==> config.mk <==
export PLATFORM = ihp-sg13g2
export DESIGN_NAME = control_sequencer
export DESIGN_NICKNAME = d
export VERILOG_FILES = /design/src/rtl/bc_ctrl_pkg.sv /design/src/rtl/ctrl_decode.sv /design/src/rtl/control_sequencer.sv
export SDC_FILE = /design/constraint.sdc
export NUM_CORES = 1
export LEC_CHECK = 0
export BUFFER_PORTS_ARGS = -buffer_cell sg13g2_buf_2
export CORE_AREA = 20 20 83 86
export CTS_CLUSTER_DIAMETER = 60
export CTS_CLUSTER_SIZE = 4
export DETAILED_ROUTE_END_ITERATION = 10
export DIE_AREA = 0 0 103 106
export PLACE_DENSITY = 0.57
export REMOVE_ABC_BUFFERS = 1
export SYNTH_ARGS = -nofsm -noshare
export SYNTH_HDL_FRONTEND = slang
export SYNTH_HIERARCHICAL = 1
export SYNTH_SLANG_ARGS = --single-unit
==> constraint.sdc <==
create_clock -name clk -period 2.2 [get_ports clk]
set_input_delay 0.22 -clock clk [delete_from_list [all_inputs] [get_ports clk]]
set_output_delay 0.22 -clock clk [all_outputs]
set_load 0.01 [all_outputs]
==> src/rtl/bc_ctrl_pkg.sv <==
// rtl/bc_ctrl_pkg.sv - shared encodings for the BitCruncher control sequencer
package bc_ctrl_pkg;

  typedef enum logic [3:0] {
    S_F0, S_F1, S_F2, S_DEC, S_ADR, S_RD,
    S_LBR, S_ALU, S_SD, S_WR, S_JMP, S_HALT
  } state_t;

  localparam logic [7:0] OP_NOP    = 8'h00;
  localparam logic [7:0] OP_LOAD   = 8'h01;
  localparam logic [7:0] OP_STORE  = 8'h02;
  localparam logic [7:0] OP_ADD    = 8'h03;
  localparam logic [7:0] OP_SUB    = 8'h04;
  localparam logic [7:0] OP_JMP    = 8'h05;
  localparam logic [7:0] OP_JMPGEZ = 8'h06;
  localparam logic [7:0] OP_HALT   = 8'h07;

  localparam int C0 = 0;
  localparam int C1 = 1;
  localparam int C2 = 2;
  localparam int C3 = 3;
  localparam int C4 = 4;
  localparam int C5 = 5;
  localparam int C6 = 6;
  localparam int C7 = 7;
  localparam int C8 = 8;
  localparam int C9 = 9;

  localparam logic [1:0] ALU_PASS = 2'b00;
  localparam logic [1:0] ALU_ADD  = 2'b01;
  localparam logic [1:0] ALU_SUB  = 2'b10;

  function automatic logic is_legal(input logic [7:0] op);
    return op <= OP_HALT;
  endfunction

endpackage

==> src/rtl/ctrl_decode.sv <==
// rtl/ctrl_decode.sv - combinational state/opcode to datapath control decode
module ctrl_decode
  import bc_ctrl_pkg::*;
(
  input  state_t     state,
  input  logic [7:0] opcode,
  output logic [9:0] ctrl,
  output logic [1:0] alu_op
);

  always_comb begin
    ctrl   = '0;
    alu_op = ALU_PASS;
    case (state)
      S_F0:  ctrl[C0] = 1'b1;
      S_F1:  ctrl[C1] = 1'b1;
      S_F2: begin
        ctrl[C4] = 1'b1;
        ctrl[C2] = 1'b1;
      end
      S_ADR: ctrl[C5] = 1'b1;
      S_RD:  ctrl[C1] = 1'b1;
      S_LBR: ctrl[C6] = 1'b1;
      S_ALU: begin
        ctrl[C7] = 1'b1;
        case (opcode)
          OP_ADD:  alu_op = ALU_ADD;
          OP_SUB:  alu_op = ALU_SUB;
          default: alu_op = ALU_PASS;
        endcase
      end
      S_SD:  ctrl[C8] = 1'b1;
      S_WR:  ctrl[C3] = 1'b1;
      S_JMP: ctrl[C9] = 1'b1;
      default: ;
    endcase
  end

endmodule

==> src/rtl/control_sequencer.sv <==
// rtl/control_sequencer.sv - hardwired fetch/decode/execute sequencer for the accumulator datapath
module control_sequencer
  import bc_ctrl_pkg::*;
(
  input  logic       clk,
  input  logic       rst,
  input  logic [7:0] ir_in,
  input  logic       acc_neg,
  input  logic       mem_rdy,
  output logic [9:0] ctrl,
  output logic [1:0] alu_op,
  output logic       instr_done,
  output logic       halted,
  output logic       illegal
);

  state_t     state;
  state_t     next_state;
  logic [9:0] ctrl_dec;
  logic [1:0] alu_dec;
  logic       done_raw;
  logic       ill_raw;

  always_ff @(posedge clk) begin
    if (rst) state <= S_F0;
    else     state <= next_state;
  end

  always_comb begin
    next_state = state;
    case (state)
      S_F0:  next_state = S_F1;
      S_F1:  if (mem_rdy) next_state = S_F2;
      S_F2:  next_state = S_DEC;
      S_DEC: begin
        case (ir_in)
          OP_LOAD, OP_ADD, OP_SUB, OP_STORE: next_state = S_ADR;
          OP_JMP:    next_state = S_JMP;
          OP_JMPGEZ: next_state = acc_neg ? S_F0 : S_JMP;
          OP_HALT:   next_state = S_HALT;
          default:   next_state = S_F0;
        endcase
      end
      // IR is stable after F2, so ADR can still steer on the opcode
      S_ADR: next_state = (ir_in == OP_STORE) ? S_SD : S_RD;
      S_RD:  if (mem_rdy) next_state = S_LBR;
      S_LBR: next_state = S_ALU;
      S_ALU: next_state = S_F0;
      S_SD:  next_state = S_WR;
      S_WR:  if (mem_rdy) next_state = S_F0;
      S_JMP: next_state = S_F0;
      S_HALT: next_state = S_HALT;
      default: next_state = S_F0;
    endcase
  end

  always_comb begin
    done_raw = 1'b0;
    ill_raw  = 1'b0;
    case (state)
      S_ALU, S_JMP: done_raw = 1'b1;
      S_WR:  done_raw = mem_rdy;
      S_DEC: begin
        ill_raw  = !is_legal(ir_in);
        done_raw = (ir_in == OP_NOP) || !is_legal(ir_in) ||
                   ((ir_in == OP_JMPGEZ) && acc_neg);
      end
      default: ;
    endcase
  end

  ctrl_decode u_decode (
    .state  (state),
    .opcode (ir_in),
    .ctrl   (ctrl_dec),
    .alu_op (alu_dec)
  );

  // Outputs are forced quiet during the reset cycle itself
  assign ctrl       = rst ? '0 : ctrl_dec;
  assign alu_op     = rst ? ALU_PASS : alu_dec;
  assign instr_done = !rst && done_raw;
  assign illegal    = !rst && ill_raw;
  assign halted     = !rst && (state == S_HALT);

endmodule

==> ihp-sg13g2_excerpts/config.mk <==
# From ihp-sg13g2/config.mk (excerpt)
# The design's config.mk overrides what is set with ?=.
export DONT_USE_CELLS += \
sg13g2_lgcp_1 \
sg13g2_sighold \
sg13g2_slgcp_1 \
sg13g2_dfrbp_2
export CORE_MARGIN ?= 17.5
export PLACE_DENSITY ?= 0.65
export MIN_ROUTING_LAYER    ?= Metal2
export MAX_ROUTING_LAYER    ?= Metal5
==> ihp-sg13g2_excerpts/tech.lef <==
# From ihp-sg13g2/lef/sg13g2_tech.lef (excerpt)
LAYER Metal1
  TYPE ROUTING ;
  DIRECTION HORIZONTAL ;
  PITCH 0.42 ;
  WIDTH 0.16 ;
END Metal1
LAYER Metal2
  TYPE ROUTING ;
  DIRECTION VERTICAL ;
  PITCH 0.48 ;
  WIDTH 0.20 ;
END Metal2
LAYER Metal3
  TYPE ROUTING ;
  DIRECTION HORIZONTAL ;
  PITCH 0.42 ;
  WIDTH 0.20 ;
END Metal3
LAYER Metal4
  TYPE ROUTING ;
  DIRECTION VERTICAL ;
  PITCH 0.48 ;
  WIDTH 0.20 ;
END Metal4
LAYER Metal5
  TYPE ROUTING ;
  DIRECTION HORIZONTAL ;
  PITCH 0.42 ;
  WIDTH 0.20 ;
END Metal5
# From ihp-sg13g2/lef/sg13g2_stdcell.lef (excerpt)
SITE CoreSite
  CLASS CORE ;
  SIZE 0.48 BY 3.78 ;
END CoreSite
==> ihp-sg13g2_excerpts/setRC.tcl <==
# From ihp-sg13g2/setRC.tcl (excerpt)
# Resistance in kohm and capacitance in pF, per um of wire. Final timing uses extracted values instead.
set_layer_rc -layer Metal2 -resistance 2.53519E-03 -capacitance 1.69121E-04
set_layer_rc -layer Metal3 -resistance 1.54329E-03 -capacitance 1.82832E-04
set_layer_rc -layer Metal4 -resistance 6.31424E-04 -capacitance 1.66454E-04
set_layer_rc -layer Metal5 -resistance 6.84051E-04 -capacitance 8.57431E-05
set_wire_rc -signal -resistance 2.07259E-03 -capacitance 1.73072E-04
set_wire_rc -clock -resistance 2.48603E-03 -capacitance 1.44812E-04
==> ihp-sg13g2_excerpts/cells.lib <==
/* Parts of the Liberty data used for synthesis and timing (excerpt, values as in the source).
   Cells: for some kinds of gate, the type with the most instances after synthesis of the first run.
   Some cells of the worst setup path after synthesis of the first run are included. Some of that
   path's arcs have their delay table, with only the index points near the path's slews and loads.
   Everything else is left out. */
/* ihp-sg13g2/lib/sg13g2_stdcell_typ_1p20V_25C.lib */
library (sg13g2_stdcell_typ_1p20V_25C) {
  delay_model : table_lookup;
  capacitive_load_unit (1,pf);
  leakage_power_unit : "1pW";
  time_unit : "1ns";
  voltage_unit : "1V";
  input_threshold_pct_fall : 50;
  input_threshold_pct_rise : 50;
  nom_temperature : 25;
  nom_voltage : 1.2;
  output_threshold_pct_fall : 50;
  output_threshold_pct_rise : 50;
  slew_lower_threshold_pct_fall : 20;
  slew_lower_threshold_pct_rise : 20;
  slew_upper_threshold_pct_fall : 80;
  slew_upper_threshold_pct_rise : 80;
  operating_conditions (sg13g2_stdcell_typ_1p20V_25C) {
    process : 1;
    temperature : 25;
    voltage : 1.2;
  }
  lu_table_template (TIMING_DELAY_7x7ds1) {
    variable_1 : input_net_transition;
    variable_2 : total_output_net_capacitance;
  }
  cell (sg13g2_a21oi_1) {
    area : 9.072;
    cell_leakage_power : 114.477;
    pin (Y) {
      direction : "output";
      function : "!((A1*A2)+B1)";
    }
    pin (A1) {
      direction : "input";
      capacitance : 0.00301392;
    }
    pin (A2) {
      direction : "input";
      capacitance : 0.00304949;
    }
    pin (B1) {
      direction : "input";
      capacitance : 0.00287829;
    }
  }
  cell (sg13g2_dfrbpq_1) {
    area : 48.9888;
    pin (Q) {
      direction : "output";
      function : "IQ";
      timing () {
        related_pin : "CLK";
        timing_sense : non_unate;
        timing_type : rising_edge;
        cell_fall (TIMING_DELAY_7x7ds1) {
          index_1 ("0.0186, 0.0966");
          index_2 ("0.0234, 0.039");
          values ( \
            "0.209118, 0.243731", \
            "0.246853, 0.281603" \
          );
        }
      }
    }
    pin (CLK) {
      direction : "input";
      capacitance : 0.00276968;
    }
    pin (D) {
      direction : "input";
      capacitance : 0.00141962;
    }
    pin (RESET_B) {
      direction : "input";
      capacitance : 0.00508666;
    }
    ff (IQ,IQN) {
      clear : "RESET_B'";
      clocked_on : "CLK";
      next_state : "D";
    }
  }
  cell (sg13g2_nand2b_1) {
    area : 9.072;
    cell_leakage_power : 128.618;
    pin (Y) {
      direction : "output";
      function : "!(!A_N*B)";
    }
    pin (A_N) {
      direction : "input";
      capacitance : 0.00224218;
    }
    pin (B) {
      direction : "input";
      capacitance : 0.00302537;
    }
  }
  cell (sg13g2_nand2b_2) {
    area : 14.5152;
    pin (Y) {
      direction : "output";
      function : "!(!A_N*B)";
      timing () {
        related_pin : "A_N";
        timing_sense : positive_unate;
        timing_type : combinational;
        cell_fall (TIMING_DELAY_7x7ds1) {
          index_1 ("0.0186, 0.0966");
          index_2 ("0.001, 0.0468");
          values ( \
            "0.0842136, 0.188233", \
            "0.122387, 0.226631" \
          );
        }
      }
    }
    pin (A_N) {
      direction : "input";
      capacitance : 0.00219968;
    }
    pin (B) {
      direction : "input";
      capacitance : 0.00561566;
    }
  }
  cell (sg13g2_nor2b_1) {
    area : 9.072;
    cell_leakage_power : 130.258;
    pin (Y) {
      direction : "output";
      function : "!(A+!B_N)";
      timing () {
        related_pin : "B_N";
        timing_sense : positive_unate;
        timing_type : combinational;
        cell_rise (TIMING_DELAY_7x7ds1) {
          index_1 ("0.0966, 0.174");
          index_2 ("0.001, 0.0234");
          values ( \
            "0.105429, 0.236985", \
            "0.126989, 0.258726" \
          );
        }
      }
    }
    pin (A) {
      direction : "input";
      capacitance : 0.00292348;
    }
    pin (B_N) {
      direction : "input";
      capacitance : 0.00226593;
    }
  }
  cell (sg13g2_nor4_1) {
    area : 10.8864;
    pin (Y) {
      direction : "output";
      function : "!(A+B+C+D)";
      timing () {
        related_pin : "B";
        timing_sense : negative_unate;
        timing_type : combinational;
        cell_rise (TIMING_DELAY_7x7ds1) {
          index_1 ("0.0186, 0.0966");
          index_2 ("0.001, 0.0234");
          values ( \
            "0.110973, 0.377816", \
            "0.136035, 0.404107" \
          );
        }
      }
    }
    pin (A) {
      direction : "input";
      capacitance : 0.00298675;
    }
    pin (B) {
      direction : "input";
      capacitance : 0.003003;
    }
    pin (C) {
      direction : "input";
      capacitance : 0.00297233;
    }
    pin (D) {
      direction : "input";
      capacitance : 0.00283259;
    }
  }
  cell (sg13g2_or2_1) {
    area : 9.072;
    pin (X) {
      direction : "output";
      function : "(A+B)";
      timing () {
        related_pin : "A";
        timing_sense : positive_unate;
        timing_type : combinational;
        cell_fall (TIMING_DELAY_7x7ds1) {
          index_1 ("0.0186, 0.0966, 0.174");
          index_2 ("0.001, 0.0234");
          values ( \
            "0.0927283, 0.157376", \
            "0.122088, 0.187558", \
            "0.142595, 0.209748" \
          );
        }
      }
    }
    pin (A) {
      direction : "input";
      capacitance : 0.00246875;
    }
    pin (B) {
      direction : "input";
      capacitance : 0.00229712;
    }
  }
}
# Yosys cells after proc, flatten, opt, wreduce, memory -nomap -nowiden
# Cells that the tools add are included.
[totals]
regBits = 4
word_cells = 59
n_memories = 0
output_inout_bits = 15
mem_bits_ro = 0
latch_bits = 0
mem_bits_rw = 0
[classes]
reduce_logical = 14
n_mux = 22
magnitude_cmp = 1
mul = 0
shifts = 0
n_eq_ne = 21
div = 0
addsub = 0
n_bitwise = 0
[op_table]
columns = ["operator", "count"]
rows = [
  ["one-hot mux 4 bit (10 select lines)", 1],
  ["== test 8 x 3 -> 1 bit (second input constant)", 4],
  ["2-to-1 mux 4 bit", 5],
  ["== test 4 x 3 -> 1 bit (second input constant)", 4],
  ["== test 4 bit (second input constant)", 4],
  ["== test 8 x 2 -> 1 bit (second input constant)", 2],
  ["one-hot mux 4 bit (4 select lines)", 1],
  ["2-to-1 mux 1 bit", 10],
  ["2-to-1 mux 10 bit", 1],
  ["== test 4 x 2 -> 1 bit (second input constant)", 2],
  ["== test 8 x 1 -> 1 bit (second input constant)", 1],
  ["less-or-equal comparator 8 x 3 -> 1 bit (second input constant)", 1],
  ["logical NOT 8 bit", 1],
  ["!= test 2 bit (second input constant)", 3],
  ["== test 4 x 1 -> 1 bit (second input constant)", 1],
  ["logical AND 1 bit", 4],
  ["logical NOT 4 bit", 1],
  ["2-to-1 mux 2 bit", 2],
  ["one-hot mux 2 bit (2 select lines)", 1],
  ["OR reduction 2 bit", 2],
  ["OR reduction 4 bit", 1],
  ["one-hot mux 1 bit (3 select lines)", 1],
  ["AND reduction 3 bit", 1],
  ["logical NOT 1 bit", 2],
  ["logical OR 1 bit", 2],
]

# Depth between registers and ports, before layout
# Gate-level depths: netlist of the first run.
[logic_depth]
word_depth = 6
depth_mapped = 6
ltp_nobuf = 5

# By module
# The synthesis of the first run kept the hierarchy.
[by_module_without_submodules]
columns = ["module", "seq_area_each_um2", "cells_per_inst", "n_inst", "area_per_inst_um2"]
rows = [
  ["control_sequencer", 196.0, 87, 1, 1070.5],
  ["ctrl_decode", 0.0, 22, 1, 196.0],
]

# Worst setup path before layout of the first run
# Ideal clock, no wire load.
[synth_path]
path_type = "reg2out"
start = "reg state[3]"
end = "out alu_op[0]"
required_time_ps = 1980
path_stages_with_launch = 5
t_arrival_ps = 762
path_buffers = 0
slack_ps = 1218
path_cell_list = "dfrbpq_1 nand2b_2 or2_1 nor4_1 nor2b_1"
[synth_via]
elab_chain_cells = 3
[synth_lines]
columns = ["element", "line_no", "source"]
rows = [
  ["start, declared", "control_sequencer.sv:17", "state_t state;"],
  ["start signal, assigned", "control_sequencer.sv:26", "else state <= next_state;"],
  ["== test 4 x 3 -> 1 bit", "ctrl_decode.sv:14", "case (state)"],
  ["2-to-1 mux 2 bit", "ctrl_decode.sv:14", ""],
  ["net alu_dec[0]", "control_sequencer.sv:20", "logic [1:0] alu_dec;"],
  ["2-to-1 mux 2 bit", "control_sequencer.sv:81", "assign alu_op = rst ? ALU_PASS : alu_dec;"],
  ["end, declared", "control_sequencer.sv:11", "output logic [1:0] alu_op,"],
]
# The timed path passes the listed nets, and every way through them passes these cells.

# Final worst setup path of the first run
[layout_path]
start = "reg state[1]"
end = "out alu_op[0]"
# The elaborated chain is that of the path after synthesis.

# Use of the excerpt's cells after synthesis of the first run
[synth_cells_by_type]
columns = ["cell_type", "count", "area_um2"]
rows = [
  ["nor2b_1", 14, 127.0],
  ["nand2b_1", 8, 72.6],
  ["nor4_1", 7, 76.2],
  ["a21oi_1", 6, 54.4],
  ["dfrbpq_1", 4, 196.0],
  ["or2_1", 3, 27.2],
  ["nand2b_2", 2, 29.0],
  ["types not in the excerpt (27)", 65, 684.0],
  ["total", 109, 1266.4],
]

# Cell delays on the worst setup path before layout of the first run
# Ideal clock, no wire load.
[synth_launch]
path_type = "reg2out"
launch_clock_arrival_ns = 0.0000
[synth_arcs]
columns = ["cell_type", "pins", "edge_in_out", "input_slew_ns", "load_cap_pF", "cell_delay_ns"]
rows = [
  ["dfrbpq_1", "CLK to Q", "rise to fall", 0.0000, 0.0246, 0.2027],
  ["nand2b_2", "A_N to Y", "fall to fall", 0.0822, 0.0084, 0.1321],
  ["or2_1", "A to X", "fall to fall", 0.0606, 0.0088, 0.1313],
  ["nor4_1", "B to Y", "fall to rise", 0.0451, 0.0023, 0.1350],
  ["nor2b_1", "B_N to Y", "rise to rise", 0.1048, 0.0100, 0.1606],
]
[synth_path_end]
t_arrival_ns = 0.7617
required_time_ns = 1.9800
slack_ns = 1.2183

==> run metrics, run 1 <==
max FFs per register=4; level count of the clock H-tree=1; cells traversed along the worst timing path=buf_1, nand2_1, or2_1, nor4_1, nor2b_1, buf_2; Critical Path End Type=primary output; core area=~0.0038 mm²; number of filler cells placed in the layout=267; Reg-to-Reg End=state[3]; unrepaired setup endpoints after global routing=false; syn_area_per_cell=roughly 12 µm²; Rows=16; post-cts repair resize count=0; Area contributors post-synth=dfrbpq_1, nor2b_1, nor3_1, nor4_1, nand2b_1; number of buffers inserted by port buffering=26; type of the tightest min-delay check=primary input to register; Top reg by flops=state; setup slack on the worst flop-to-flop path=1030 ps; Max Root-Sink Buffers=2; worst hold path endpoint=state[0]; biggest fanout along the worst timing path=7; fraction of post-synthesis cell area in the top cell type by area=0.155; clock root cell=buf_2; post-synthesis instance total=~110; number of vias in the routed layout=793; combined area of all synthesized cells=between 0.001 and 0.0015 mm²; global-route wire length before repair=4990 µm; Final Wtd Congestion=approximately 0.53; setup violators final=0; wire length reported by the detailed router=~3000 µm; CTS buffer count=3; WL/cell=around 21 µm; type of the setup path with the least slack=register to primary output; CTS tree=done; Detail Placement HPWL=between 2000 and 3000 µm; peak ir drop on the vdd network=about 0.8 mV; effective utilization at floorplan=0.336; well tap count=0; source-to-sink clock delay at the later pin of the worst-skew pair=130 ps; cell with the largest stage delay on the worst path=dfrbpq_1; number of global-route vias before repair=835; path depth of the worst reg2reg path=7; clock transition at the registers of the reported paths=roughly 30 ps; sum of overflow across all layers after global routing=0; startpoint of the worst register-to-register path=state[3]; crit start category=register; Setup Buffers After CTS=0; top flop regs=state: 4 flops; max-fanout violation count=0; Highest Clock Rate=between 700 and 800 MHz; router iterations before antenna repair=2; total negative slack for setup checks=0 ps; ANT nets after route=0; Final Hold Fails=0; arrival time worst endpoint=1140 ps; crit path time final=1360 ps; Pwr Density=157 mW/mm²; min-delay src=rst; leakage power summed over all cells=around 140 nW; number of antenna violations at the first check in global routing=0; Max Cap Viol=0; Die W=slightly above 100 µm; net count of the finished layout=between 150 and 200; CTS Hold Bufs=0; I/O pin count=27; Yosys Warn Count=4; area enclosed by the die boundary=about 0.011 mm²; drt initial violations=47; library cells used by synthesis=34; portion of the post-synthesis area used by sequential elements=0.155; relative slew slack=0.931; n_diodes=0; biggest area consumer among synthesized cells=dfrbpq_1; detailed-route DRC error count=0; number of max-slew violations in the final report=0; Tcrit/Tclk final=0.618; Fin Clk Skew=approximately 0.66 ps; Slew @ Worst Pin=about 170 ps; vias per inst=between 5 and 6; fraction of final layout cells sized beyond drive strength 1=0.281; vertical die dimension=approximately 110 µm; maximum single-stage delay on the critical path=approximately 250 ps; required time of the worst setup path=1980 ps; global-route usage over all layers=0.0407; number of instances on the worst hold path=3; result of the run=finished, final reports clean; relative area change from synthesis to final layout=20.9%; final hold slack=roughly 350 ps; CTS Sinks=4; pin count of the biggest net entering global routing=9; number of storage elements in the synthesis netlist=4
==> cell usage after synthesis (all sizes together) <==
cell / number
or2: 3
dfrbpq: 4
a21oi: 7
nand2: 8
buf: 6
nand3: 1
nor2b: 16
inv: 5
nor4: 8
nor3: 11
nor2: 10
and4: 2
mux2: 2
and3: 1
a22oi: 1
nand2b: 10
a21o: 2
or3: 1
o21ai: 4
and2: 5
a221oi: 1
tiehi: 1
==> metal layers <==
layer,global-route usage,wire length (µm),vias up,part of all wire
Metal4,0,9,0,0.0030
Metal1,-,-,446,-
Metal2,0.108,1720,345,0.57
Metal5,0,0,-,0
Metal3,0.0619,1290,2,0.43
==> where the power goes <==
group / switching (mW) / internal, mW
clock network: 0.0172 / 0.0265
registers: 0.00525 / 0.105
logic: 0.0435 / 0.0427
total: 0.0659 / 0.174
==> how the worst max path moves through the flow <==
stage                     startpoint   endpoint  slack, ps  depth (start not counted)
after global routing        state[1]  alu_op[1]        690                          6
after global placement      state[3]   state[3]       1040                          7
after detailed placement    state[1]  alu_op[0]        990                          6
after floorplan             state[3]  alu_op[0]       1130                          4
after CTS                   state[1]  alu_op[0]        840                          6
final                       state[1]  alu_op[0]        840                          6
==> cells in the final DEF, fill, tap and decap left out, drive strengths merged <==
cell    synthesis  layout
a21o            2       2
a21oi           7       7
a221oi          1       1
a22oi           1       1
and2            5       5
and3            1       1
and4            2       2
buf             6      40
dfrbpq          4       4
inv             5       5
mux2            2       2
nand2           8       8
nand2b         10      10
nand3           1       1
nor2           10      10
nor2b          16      16
nor3           11      11
nor4            8       8
o21ai           4       4
or2             3       3
or3             1       1
tiehi           1       4
==> critical path: cells and delay by family (launching register included) <==
kind	cells	cell delay, ps
buffers and inverters	2	250
flip-flops	1	250
AND/OR/NAND/NOR	4	500
==> cell families after synthesis <==
family,synth area share
flops,0.155
mux,0.0301
compound gates,0.123
buf+inv,0.100
simple gates,0.586
other cells,0.00573
==> cell type report <==
cell class	count	area [µm²]	share of cell area
Multi-Input combinational cell	93	936	0.611
Timing Repair Buffer	37	316	0.206
Tie cell	4	29.0	0.0190
Sequential cell	4	196	0.128
Inverter	5	27.2	0.0178
Clock buffer	3	27.2	0.0178
==> metrics by stage <==
stage               total power [mW]  setup WS [ps]  cells  cell area [µm²]  utilization
floorplan                      0.162           1130    106             1190            -
global placement               0.196           1040    143             1500        0.399
detailed placement             0.198            993    143             1500        0.399
CTS                            0.243            837    146             1530        0.406
global route                   0.257            689    146             1530        0.406
finish                         0.240            840    146             1530        0.406
(Power assumes the default switching activity.)
==> inputs of run 2 (changes only) <==
==> constraint.sdc (replaced) <==
create_clock -name clk -period 1.3 [get_ports clk]
set_input_delay 0.13 -clock clk [delete_from_list [all_inputs] [get_ports clk]]
set_output_delay 0.13 -clock clk [all_outputs]
set_load 0.01 [all_outputs]
==> run metrics, run 2 (synthesis gave the netlist of run 1 again) <==
Final Wtd Congestion=0.547 (was 0.526); number of global-route vias before repair=807 (was 835); global-route usage over all layers=0.0389 (was 0.0407); relative area change from synthesis to final layout=21.1% (was 20.9%); most common cell after layout, fill and taps aside=buf_2 (unchanged); type of the tightest min-delay check=primary input to register (unchanged); biggest fanout along the worst timing path=7 (unchanged); Critical Path End Type=primary output (unchanged); unrepaired setup endpoints after global routing=false (unchanged); detailed-route DRC error count=0 (unchanged); Tcrit/Tclk final=0.920; I/O pin count=27 (unchanged); total negative slack for setup checks=0 ps (unchanged); peak ir drop on the vdd network=2.56 mV (was 0.803 mV); number of vias in the routed layout=800 (was 793); pin count of the biggest net entering global routing=9 (unchanged); ANT nets after route=0 (unchanged); Detail Placement HPWL=2500 µm (was 2540 µm); vertical die dimension=106 µm (unchanged); net count of the finished layout=160 (unchanged); final hold slack=257 ps (was 355 ps); vias per inst=5.48 (was 5.43); max FFs per register=4 (unchanged); max-fanout violation count=0 (unchanged); Die W=103 µm (unchanged); Top reg by flops=state (unchanged); WL/cell=20.2 µm (was 20.6 µm); Pwr Density=268 mW/mm² (was 157 mW/mm²); crit start category=register (unchanged); Rows=16 (unchanged); clock transition at the registers of the reported paths=30 ps (about the same); global-route wire length before repair=4730 µm (was 4990 µm); clock root cell=buf_2 (unchanged); number of antenna violations at the first check in global routing=0 (unchanged); Max Root-Sink Buffers=2 (unchanged); utilization after layout=0.406 (about the same); source-to-sink clock delay at the later pin of the worst-skew pair=140 ps (was 130 ps); n_diodes=0 (unchanged); crit path time final=~1200 ps; Metal3 GRT Util=0.0675 (was 0.0619); relative slew slack=0.930 (was 0.931); Slew @ Worst Pin=177 ps (was 172 ps); sum of overflow across all layers after global routing=0 (unchanged); number of buffers inserted by port buffering=26 (unchanged); arrival time worst endpoint=1070 ps (was 1140 ps); core area=0.00377 mm² (unchanged); CTS tree=done (unchanged); drt initial violations=25 (was 47); CTS Sinks=4 (unchanged); CTS buffer count=3 (unchanged); top flop regs=state: 4 flops (unchanged); fraction of final layout cells sized beyond drive strength 1=0.288 (was 0.281); Max Cap Viol=0 (unchanged); Fin Clk Skew=5.37 ps (was 0.660 ps); Metal2 track demand over resource in global routing=0.0915 (was 0.108); type of the setup path with the least slack=register to primary output (unchanged); number of max-slew violations in the final report=0 (unchanged); number of filler cells placed in the layout=268 (was 267); well tap count=0 (unchanged); router iterations before antenna repair=4 (was 2); required time of the worst setup path=1170 ps (was 1980 ps); leakage power summed over all cells=143 nW (about the same); level count of the clock H-tree=1 (unchanged); Final Hold Fails=0 (unchanged); Metal4 track utilization from global routing=0 (unchanged); most used cells in the layout excluding fill and tap cells=buf_2, nor2b_1, buf_1, nor3_1, nor2_1 (unchanged); Highest Clock Rate=roughly 840 MHz; area enclosed by the die boundary=0.0109 mm² (unchanged); setup violators final=0 (unchanged); result of the run=finished, final reports clean (unchanged); GR peak layer=Metal2 (unchanged); effective utilization at floorplan=0.336 (unchanged); wire length reported by the detailed router=2950 µm (was 3010 µm)
## run 2: metrics by stage
stage | area, µm² | cells | setup slack, ps | power (mW)
2_1_floorplan | 1190 | 106 | 323 | 0.274
3_3_place_gp | 1500 | 143 | 279 | 0.333
3_5_place_dp | 1500 | 143 | 256 | 0.334
4_1_cts | 1530 | 146 | 102 | 0.411
5_1_grt | 1530 | 146 | 23.9 | 0.437
6_report | 1530 | 146 | 104 | 0.412
## run 2: layout make-up
type	count	area (µm²)	share of cell area
multi-input combinational	93	936	0.611
timing repair buffer	37	318	0.207
sequential	4	196	0.128
tie	4	29.0	0.0189
clock buffer	3	27.2	0.0178
inverter	5	27.2	0.0178
## run 2: worst paths after layout
path,slack [ps],startpoint,end,cells after the start
setup reg to reg,240,state[2],state[3],5
setup / recovery,100,state[3],alu_op[1],5
hold reg to reg,470,state[1],state[1],3
hold / removal,260,rst,state[2],3
## run 2: per-layer routing
layer,vias to the layer above,wire (µm)
Metal1,444,-
Metal2,351,1560
Metal3,5,1370
Metal4,0,23
Metal5,-,0
## run 2: what timing repair did
item,4_1_cts,5_1_grt
gates resized for setup,0,1
hold buffers,0,0
setup endpoints to repair,0,2
setup buffers,0,0
## run 2: worst max-delay path, stage by stage (launching register included)
cell      delay [ps]
dfrbpq_1         240
nand2b_2         150
or2_1            160
nor4_1           160
nor2b_1          130
buf_2            100
## run 2: power breakdown
group | total (mW) | switching [mW] | internal, mW
combinational | 0.146 | 0.0728 | 0.0731
clock | 0.0781 | 0.0330 | 0.0450
sequential | 0.188 | 0.00972 | 0.178
total | 0.412 | 0.115 | 0.296
